$ cat src/rtl/mem_pkg.sv
// Shared definitions for data-memory clients.
//   - memop encodings understood by dmem
//   - LSU FSM state encoding
//   - mem_access_fault(): legality/alignment rule common to every client
//     (range is checked by the caller, since depth is a per-instance parameter)
package mem_pkg;

    localparam logic [2:0] MEMOP_B  = 3'b000;
    localparam logic [2:0] MEMOP_H  = 3'b001;
    localparam logic [2:0] MEMOP_W  = 3'b010;
    localparam logic [2:0] MEMOP_BU = 3'b100;
    localparam logic [2:0] MEMOP_HU = 3'b101;

    typedef enum logic [2:0] {
        ST_IDLE,
        ST_RD_WAIT,
        ST_RD_CAP,
        ST_WR,
        ST_RESP
    } lsu_state_e;

    // memop[1:0] carries the access size for every legal encoding, so the
    // alignment rule can look at it alone once illegal encodings are rejected.
    function automatic logic mem_access_fault(input logic       we,
                                              input logic [2:0] memop,
                                              input logic [1:0] addr_lo,
                                              input logic       in_range);
        logic illegal;
        logic misaligned;
        if (we)
            illegal = !(memop inside {MEMOP_B, MEMOP_H, MEMOP_W});
        else
            illegal = !(memop inside {MEMOP_B, MEMOP_H, MEMOP_W, MEMOP_BU, MEMOP_HU});
        misaligned = ((memop[1:0] == 2'b01) && addr_lo[0]) ||
                     ((memop[1:0] == 2'b10) && (addr_lo != 2'b00));
        return illegal || misaligned || !in_range;
    endfunction

endpackage

$ cat src/rtl/lsu_align_check.sv
// Combinational request legality check for the LSU.
//   we_i     : 1 = store, 0 = load
//   memop_i  : dmem memop encoding
//   addr_i   : byte address
//   fault_o  : request must not reach memory (misaligned, out of range,
//              or memop not legal for the direction)
module lsu_align_check
    import mem_pkg::*;
#(
    parameter int ADDR_W    = 32,
    parameter int MEM_WORDS = 2048
) (
    input  logic              we_i,
    input  logic [2:0]        memop_i,
    input  logic [ADDR_W-1:0] addr_i,
    output logic              fault_o
);

    // One extra bit so the limit is representable even when it equals 2**ADDR_W.
    localparam logic [ADDR_W:0] ADDR_LIMIT = (ADDR_W+1)'(4 * MEM_WORDS);

    logic in_range;

    assign in_range = {1'b0, addr_i} < ADDR_LIMIT;
    assign fault_o  = mem_access_fault(we_i, memop_i, addr_i[1:0], in_range);

endmodule

$ cat src/rtl/lsu_dmem_port.sv
// Load/store initiator between the memory stage and dmem.
//   req_*  : valid/ready request (we, memop, addr, wdata)
//   resp_* : held valid/ready response (rdata, fault)
//   mem_*  : dmem addr/memop/datain/we, dataout back
// One transaction outstanding at a time. Every output is a register.
// Output registers are loaded from the current state, so they trail the
// state by one cycle: a store's write pulse lands the cycle after WR, and
// resp_valid rises the cycle after entering RESP.
module lsu_dmem_port
    import mem_pkg::*;
#(
    parameter int ADDR_W    = 32,
    parameter int MEM_WORDS = 2048
) (
    input  logic              clk,
    input  logic              rst,
    input  logic              req_valid,
    output logic              req_ready,
    input  logic              req_we,
    input  logic [2:0]        req_memop,
    input  logic [ADDR_W-1:0] req_addr,
    input  logic [31:0]       req_wdata,
    output logic              resp_valid,
    input  logic              resp_ready,
    output logic [31:0]       resp_rdata,
    output logic              resp_fault,
    output logic [ADDR_W-1:0] mem_addr,
    output logic [2:0]        mem_memop,
    output logic [31:0]       mem_datain,
    output logic              mem_we,
    input  logic [31:0]       mem_dataout
);

    lsu_state_e        state_q, state_d;
    logic              req_ready_q, req_ready_d;
    logic              resp_valid_q, resp_valid_d;
    logic [31:0]       resp_rdata_q, resp_rdata_d;
    logic              resp_fault_q, resp_fault_d;
    logic [ADDR_W-1:0] mem_addr_q, mem_addr_d;
    logic [2:0]        mem_memop_q, mem_memop_d;
    logic [31:0]       mem_datain_q, mem_datain_d;
    logic              mem_we_q, mem_we_d;

    logic accept;
    logic req_fault;
    logic resp_done;

    lsu_align_check #(
        .ADDR_W    (ADDR_W),
        .MEM_WORDS (MEM_WORDS)
    ) u_align_check (
        .we_i    (req_we),
        .memop_i (req_memop),
        .addr_i  (req_addr),
        .fault_o (req_fault)
    );

    assign accept    = req_valid && req_ready_q;
    assign resp_done = resp_valid_q && resp_ready;

    // State and output registers
    always_ff @(posedge clk or posedge rst) begin
        if (rst) begin
            state_q      <= ST_IDLE;
            req_ready_q  <= 1'b1;
            resp_valid_q <= 1'b0;
            resp_rdata_q <= '0;
            resp_fault_q <= 1'b0;
            mem_addr_q   <= '0;
            mem_memop_q  <= MEMOP_B;
            mem_datain_q <= '0;
            mem_we_q     <= 1'b0;
        end else begin
            state_q      <= state_d;
            req_ready_q  <= req_ready_d;
            resp_valid_q <= resp_valid_d;
            resp_rdata_q <= resp_rdata_d;
            resp_fault_q <= resp_fault_d;
            mem_addr_q   <= mem_addr_d;
            mem_memop_q  <= mem_memop_d;
            mem_datain_q <= mem_datain_d;
            mem_we_q     <= mem_we_d;
        end
    end

    // Next state
    always_comb begin
        state_d = state_q;
        unique case (state_q)
            ST_IDLE: begin
                if (accept) begin
                    if (req_fault)   state_d = ST_RESP;
                    else if (req_we) state_d = ST_WR;
                    else             state_d = ST_RD_WAIT;
                end
            end
            ST_RD_WAIT: state_d = ST_RD_CAP;
            ST_RD_CAP:  state_d = ST_RESP;
            ST_WR:      state_d = ST_RESP;
            ST_RESP:    if (resp_done) state_d = ST_IDLE;
            default:    state_d = ST_IDLE;
        endcase
    end

    // Next values of the output registers
    always_comb begin
        req_ready_d  = (state_d == ST_IDLE);
        resp_valid_d = (state_q == ST_RESP) && !resp_done;
        mem_we_d     = (state_q == ST_WR);
        resp_rdata_d = resp_rdata_q;
        resp_fault_d = resp_fault_q;
        mem_addr_d   = mem_addr_q;
        mem_memop_d  = mem_memop_q;
        mem_datain_d = mem_datain_q;

        if (accept) begin
            resp_rdata_d = '0;
            resp_fault_d = req_fault;
            // Faulted requests never reach dmem, so the bus keeps its old values.
            if (!req_fault) begin
                mem_addr_d   = req_addr;
                mem_memop_d  = req_memop;
                mem_datain_d = req_wdata;
            end
        end

        // dmem produced dataout at the previous edge; take it now.
        if (state_q == ST_RD_CAP)
            resp_rdata_d = mem_dataout;
    end

    assign req_ready  = req_ready_q;
    assign resp_valid = resp_valid_q;
    assign resp_rdata = resp_rdata_q;
    assign resp_fault = resp_fault_q;
    assign mem_addr   = mem_addr_q;
    assign mem_memop  = mem_memop_q;
    assign mem_datain = mem_datain_q;
    assign mem_we     = mem_we_q;

endmodule

$ cat config.mk
export PLATFORM = ihp-sg13g2
export DESIGN_NAME = lsu_dmem_port
export DESIGN_NICKNAME = d
export VERILOG_FILES = /design/src/rtl/mem_pkg.sv /design/src/rtl/lsu_align_check.sv /design/src/rtl/lsu_dmem_port.sv
export SDC_FILE = /design/constraint.sdc
export NUM_CORES = 1
export LEC_CHECK = 0
export BUFFER_PORTS_ARGS = -buffer_cell sg13g2_buf_1
export CORE_MARGIN = 20
export CORE_UTILIZATION = 43
export CTS_BUF_LIST = sg13g2_buf_16
export DETAILED_ROUTE_END_ITERATION = 8
export PLACE_DENSITY = 0.78
export SYNTH_ARGS = -nofsm -noshare
export SYNTH_HDL_FRONTEND = slang
export SYNTH_SLANG_ARGS = --single-unit
$ cat constraint.sdc
create_clock -name clk -period 2.6 [get_ports clk]
set_input_delay 0.52 -clock clk [delete_from_list [all_inputs] [get_ports clk]]
set_output_delay 0.52 -clock clk [all_outputs]
set_load 0.005 [all_outputs]
==> qor.txt, run 1 <==
outcome -> finished, violations left
CP Launch Type -> input port
Fmax -> 532 MHz
mux cell area share after synthesis -> 11.6%
final setup margin -> 0.720 ns
full die area -> 0.0297 mm^2
first-pass GRT wire length -> 24500 um
Final Hold Viols -> 0
main combinational cell family by area after synthesis -> simple AND/OR/NAND/NOR gates
Simple-Gate Fraction of Synth Area -> 12.1%
r2r setup slk -> 1.11 ns
DR vias/cell -> 5.33
Leak -> 505 nW
initial core utilization -> 44.3%
Critical Path End Type -> flop
worst hold slack -> 0.267 ns
failing checks -> max-fanout violations
R2R Path End -> mem_addr[7]
Req. time, crit path -> 2.69 ns
#FFs+latches synth -> 106
dpl hpwl -> 13900 um
ranking of synthesized cells by area -> dfrbpq_1, mux2_1, nand2_1
Synth top area share -> 69.1%
Layout fillers -> 865
fin nets -> 677
GRT Total Usage -> 7.47%
Mean Syn Cell Area -> 23.1 um^2
crit-path max FO -> 7
clock slew at reported path FFs -> 0.03 ns
WHS Endpoint -> mem_addr[25]
largest net degree at the start of global routing -> 17
remaining antenna violation count after routing -> 0
# clock sinks -> 106
Resized Gates After CTS -> 0
GPL Wtd Cong -> 0.624
H-tree lvl count -> 4
Yosys top cell by area -> dfrbpq_1
Ys Warns -> 1
compound-gate portion of the synthesized area -> 4.58%
# DRC -> 0
Pwr per Cell Area -> 383 mW/mm^2
Sw Share -> 14.7%
Unique masters post-synth -> 21
antenna fix cells -> 0
max-fanout violation count -> 1
Clk Latency, worst-skew pair -> 0.21 ns
Cell Rows -> 34
Die Height -> 172 um
Tmin final -> 1.88 ns
hold buffers post-CTS -> 0
final WL -> 16600 um
Worst Setup Slack post-DPL -> 0.508 ns
setup TNS -> 0 ns
DR iter-0 viols -> 128
share of layout cells above drive strength 1 -> 3.81%
Mapped Area -> 0.00752 mm^2
Net Count, Synth -> 430
Clk Tree Root Cell -> buf_16
Total Power -> 3.81 mW
maximum VDD drop -> 14.0 mV
post-synthesis sequential area ratio -> 69.1%
sequential share of power -> 59.0%
RSZ-0062 raised after global routing -> no
core area -> 0.0170 mm^2
hold path start -> mem_addr[25]
gr ovfl total -> 0
Worst Hold Class -> flop to flop
via count -> 3078
Ports -> 207
Worst R2R Path Depth -> 5
Comb pwr share -> 3.9%
clock power share -> 37.0%
Max-Cap Viols -> 0
crit share post-route -> 72.3%
Least-Margin Pin Slew -> 0.355 ns
Num CTS Buffers -> 17
# Taps -> 0
XOR/XNOR Fraction of Synth Area -> 0%
CTS tree -> done
Sw Pwr -> 559 uW
drt wl/cell -> 28.8 um
DRT Pass-1 Iters -> 4
setup bufs post-CTS -> 0
initial antenna violation count -> 0
crit path DAT -> 1.97 ns
P&R area growth vs syn -> 32.2%
Worst Hold Depth -> 1
CP Class -> input port to flop
vias in the first global route -> 3426
Max Root-Sink Buffers -> 2
Final setup viols -> 0
port bufs -> 206
Syn Inst Count -> 326
Worst R2R Start -> req_ready
chip width -> 172 um
Final Max Tran Viols -> 0
Worst Skew -> 0.00417 ns
Rel. slew slack -> 85.8%
Int Power -> 3.25 mW
-- cells by family after synthesis --
family	count (synthesis)
buf+inv	23
simple gates	111
compound gates	38
flops	106
mux	48
-- routing by layer --
layer | global-route usage (%) | vias up | share of wire (%) | routed length, um
Metal4 | 0 | 0 | 1.2 | 194
Metal2 | 18.2 | 1379 | 52 | 8580
Metal1 | - | 1679 | - | -
Metal3 | 12.3 | 20 | 47 | 7820
Metal5 | 0 | - | 0 | 0
-- metrics by stage --
stage,std cells,area [um^2],util [%]
floorplan,326,7520,-
global placement,554,9140,53.9
detailed placement,554,9140,53.9
CTS,577,9940,58.6
global route,577,9940,58.6
finish,577,9940,58.6
-- how the worst max path moves through the flow --
stage               slack [ns]    startpoint           end  cells after the start
floorplan                 0.05           rst   mem_addr[0]                      1
global placement          0.58  req_addr[21]  mem_addr[11]                      7
detailed placement        0.51  req_addr[14]   mem_addr[7]                      7
CTS                       0.74  req_addr[14]   mem_addr[7]                      7
global route              0.65  req_addr[14]   mem_addr[7]                      7
finish                    0.72  req_addr[14]   mem_addr[7]                      7
-- registers in the layout, indices dropped and copies added, names as in the netlist --
signal,count
mem_addr,32
mem_datain,32
resp_rdata,32
mem_memop,3
state_q,3
mem_we,1
req_ready,1
resp_fault,1
resp_valid,1
-- worst max-delay path: stages --
cell and delay [ns]:
buf_1 0.05, nor4_1 0.16, nand4_1 0.22, nor4_2 0.37, buf_2 0.21, buf_1 0.22, mux2_1 0.22
-- cell usage after synthesis (all sizes together) --
cell type,instances
nand2b,3
mux2,48
nor4,6
a21oi,2
buf,19
nand2,67
o21ai,36
nand3,1
nor2b,1
dfrbpq,106
nand4,1
or4,1
or3,1
nor3,4
inv,4
nor2,6
and2,20
-- power groups by stage --
stage / Combinational [mW] / Clock, mW / Sequential [mW]
floorplan: 0.0736 / 0 / 2.27
global placement: 0.149 / 0 / 2.26
detailed placement: 0.151 / 0 / 2.27
CTS: 0.152 / 1.44 / 2.25
global route: 0.171 / 1.48 / 2.25
finish: 0.150 / 1.41 / 2.25
-- cell usage in the layout, fill, tap and decap left out --
cell type and n:
inv_1 10, or4_1 1, nand2b_1 3, nor3_1 4
buf_1 243, buf_2 4, nand4_1 1, mux2_1 48
nor2_1 6, o21ai_1 36, nor2b_1 1, buf_16 17
or3_1 1, nand3_1 1, and2_1 20, nor4_2 1
dfrbpq_1 106, nand2_1 67, nor4_1 5, a21oi_1 2
-- final cells by class --
| cell class | instances | area, um^2 | share of cell area (%) |
|---|---|---|---|
| clock buffer | 17 | 771 | 7.76 |
| clock inverter | 6 | 32.7 | 0.329 |
| inverter | 4 | 21.8 | 0.219 |
| multi-input combinational | 197 | 2120 | 21.4 |
| sequential | 106 | 5190 | 52.2 |
| timing repair buffer | 247 | 1800 | 18.1 |
Note: power is estimated with default switching activity, not from simulation.
==> run 2, diff against run 1 <==
Settings changed: ABC_AREA from default to 1, CORE_UTILIZATION 43 to 44.
Clock period 2.6 ns to 1.6 ns, I/O delays scaled along.
==> run 2 against run 1 <==
The run still ends with max-fanout violations unresolved. First-iteration DRC count up 11%. Clock power up 62%. Combinational power up 75%. Routed wire length up 5.7%. Critical path depth up 3. Register-to-register slack worse by 0.69 ns. Worst hold slack better by 0.0036 ns. Count of clock-buffer cells in the layout unchanged. Synthesized cell count up 35%. Power up 63%. Flip-flop and latch count unchanged. Worst setup slack worse by 0.32 ns. Highest routed layer unchanged.
==> qor.txt, run 2 <==
# Taps -> 0 (unchanged)
Final Max Tran Viols -> 0 (unchanged)
final setup margin -> 0.397 ns (-0.324 ns)
largest delay contributor family on the critical path -> simple AND/OR/NAND/NOR gates
post-synthesis sequential area ratio -> 65.7% (-3.4 points)
crit-path max FO -> 8 (+1)
GRT Total Usage -> 7.82% (+0.35 points)
Worst Hold Class -> flop to flop
dpl hpwl -> 14900 um (+7.3%)
Worst Skew -> 0.00273 ns (-0.00145 ns)
Critical path buffers and inverters -> 3 (unchanged)
Final Hold Viols -> 0 (unchanged)
# DRC -> 0 (unchanged)
cell mode on critical path -> buf_1
clock slew at reported path FFs -> 0.03 ns (about the same)
Resized Gates After CTS -> 0 (unchanged)
Least-Margin Pin Slew -> 0.251 ns (-0.104 ns)
Req. time, crit path -> 1.67 ns (-1.02 ns)
ranking of synthesized cells by area -> dfrbpq_1, o21ai_1, nand2_1
hold buffers post-CTS -> 0 (unchanged)
first-pass GRT wire length -> 26600 um (+8.6%)
Worst Setup Slack post-DPL -> 0.162 ns (-0.345 ns)
Synth top area share -> 65.7% (-3.4 points)
cell with the most instances after synthesis -> dfrbpq_1
share of layout cells above drive strength 1 -> 4.86% (+1.1 points)
Num CTS Buffers -> 17 (unchanged)
CP max-delay cell -> buf_1
CP Launch Type -> input port
P&R area growth vs syn -> 29.4%
drt wl/cell -> 25.1 um (-13%)
failing checks -> max-fanout violations
Layout Utilization -> 59.7% (+1.1 points)
DR iter-0 viols -> 142 (+11%)
Metal4 wire len -> 168 um (-13%)
Rel. slew slack -> 90.0% (+4.2 points)
Critical Path End Type -> flop
max-fanout violation count -> 1 (unchanged)
final WL -> 17600 um (+5.7%)
largest net degree at the start of global routing -> 17 (unchanged)
antenna fix cells -> 0 (unchanged)
Max Root-Sink Buffers -> 2 (unchanged)
core area -> 0.0171 mm^2 (+1.1%)
Pwr per Cell Area -> 605 mW/mm^2 (+58%)
chip width -> 174 um (+1.1%)
remaining antenna violation count after routing -> 0 (unchanged)
Fmax -> 831 MHz
# clock sinks -> 106 (unchanged)
Tmin final -> 1.20 ns
DR vias/cell -> 5.02 (-5.9%)
wl on Metal2 -> 8950 um (+4.3%)
#FFs+latches synth -> 106 (unchanged)
commonest non-fill, non-tap cell in the layout -> buf_1
Max-Cap Viols -> 0 (unchanged)
outcome -> finished, violations left
CP Class -> input port to flop
H-tree lvl count -> 4 (unchanged)
DR top layer -> Metal4
CTS tree -> done
commonest non-fill, non-tap cells in the layout -> buf_1, dfrbpq_1, inv_1
highest cell delay on the worst timing path -> 0.16 ns (-0.21 ns)
top_reg_cell synth -> dfrbpq_1
DRT Pass-1 Iters -> 4 (unchanged)
Ports -> 207 (unchanged)
port bufs -> 206 (unchanged)
initial core utilization -> 46.1% (+1.8 points)
GPL Wtd Cong -> 0.630 (+0.95%)
Yosys top cell by area -> dfrbpq_1
maximum VDD drop -> 7.80 mV (-44%)
Net Count, Synth -> 543 (+26%)
crit path DAT -> 1.27 ns (-0.70 ns)
Unique masters post-synth -> 17 (-19%)
full die area -> 0.0303 mm^2 (+2.1%)
fin area -> 0.0102 mm^2 (+3.0%)
CP cell instances -> buf_1, nor2_2, nand2_1, nor2_1, nand2_2, nor2_2, nand2_2, buf_1, buf_1, o21ai_1
Leak -> 492 nW (-2.4%)
initial antenna violation count -> 0 (unchanged)
Clk Latency, worst-skew pair -> 0.21 ns (about the same)
via count -> 3508 (+14%)
Total Power -> 6.19 mW (+63%)
crit share post-route -> 75.2%
setup bufs post-CTS -> 0 (unchanged)
Final setup viols -> 0 (unchanged)
gr ovfl total -> 0 (unchanged)
DP Area -> 0.00943 mm^2 (+3.2%)
fin nets -> 799 (+18%)
vias in the first global route -> 3783 (+10%)
DR WL Metal3 -> 8440 um (+7.8%)
Syn Inst Count -> 439 (+35%)
setup TNS -> 0 ns (unchanged)
RSZ-0062 raised after global routing -> no
Mapped Area -> 0.00791 mm^2 (+5.2%)
Layout fillers -> 887 (+2.5%)
Mean Syn Cell Area -> 18.0 um^2 (-22%)
Ys Warns -> 1 (unchanged)
Die Height -> 174 um (+1.1%)
Cell Rows -> 34 (unchanged)
Clk Tree Root Cell -> buf_16
list of most frequent post-synthesis cells -> dfrbpq_1, nand2_1, inv_1
==> run 2: cell types whose count changed after synthesis, sizes merged, moves of 2 or more <==
cell    before  now
nor2b        1   19
nand2       67   97
nor2         6   18
nand2b       3    0
nor3         4    2
and2        20    1
nand3        1    3
inv          4   90
mux2        48    0
o21ai       36   81
nor4         6    0
==> run 2: cells by family (layout without fill, tap and decap cells) <==
group,count (synthesis),after routing,share of synthesized area (%)
AOI/OAI and AO/OA,83,83,9.52
and+or+nand+nor,141,141,14.2
buffers and inverters,109,369,10.7
DFF,106,106,65.7
==> run 2: metal layers <==
layer	global-route usage, %	up-vias
Metal2	18.7	1536
Metal5	0	-
Metal1	-	1936
Metal3	13.2	36
Metal4	0	0
==> run 2: final cells by class <==
class / instances / area [um^2] / share of cell area, %
Clock inverter: 6 / 32.7 / 0.319
Timing Repair Buffer: 256 / 1870 / 18.3
Clock buffer: 17 / 771 / 7.53
Multi-Input combinational cell: 224 / 1870 / 18.3
Inverter: 90 / 492 / 4.80
Sequential cell: 106 / 5190 / 50.7
==> run 2: per-stage QoR <==
| stage | instances | hold WS (ns) |
|---|---|---|
| after CTS | 699 | 0.253 |
| after floorplan | 439 | 0.264 |
| after global placement | 676 | 0.264 |
| after detailed placement | 676 | 0.266 |
| final | 699 | 0.271 |
| after global routing | 699 | 0.265 |
==> run 2: power by group <==
| group | internal (mW) | switching (mW) |
|---|---|---|
| sequential | 3.64 | 0.0129 |
| clock | 1.54 | 0.735 |
| combinational | 0.0963 | 0.165 |
| total | 5.28 | 0.913 |
==> run 2: path summary, 6_finish.rpt <==
| path | start | end | slack, ns | cells after the start |
|---|---|---|---|---|
| min in group asynchronous | rst | resp_rdata[14] | 0.36 | 2 |
| hold / removal | mem_addr[14] | mem_addr[14] | 0.27 | 1 |
| hold reg to reg | mem_addr[14] | mem_addr[14] | 0.27 | 1 |
| setup reg to reg | state_q[1] | resp_rdata[11] | 0.42 | 6 |
| setup / recovery | req_addr[19] | mem_datain[1] | 0.40 | 10 |
| max in group asynchronous | rst | mem_addr[31] | 0.77 | 4 |
==> run 2: worst register-to-register path: cells and delay by family (launching register included) <==
kind / cells / stage delay, ns
buffers and inverters: 3 / 0.35
AOI/OAI and AO/OA: 1 / 0.17
DFF: 1 / 0.18
and+or+nand+nor: 2 / 0.34
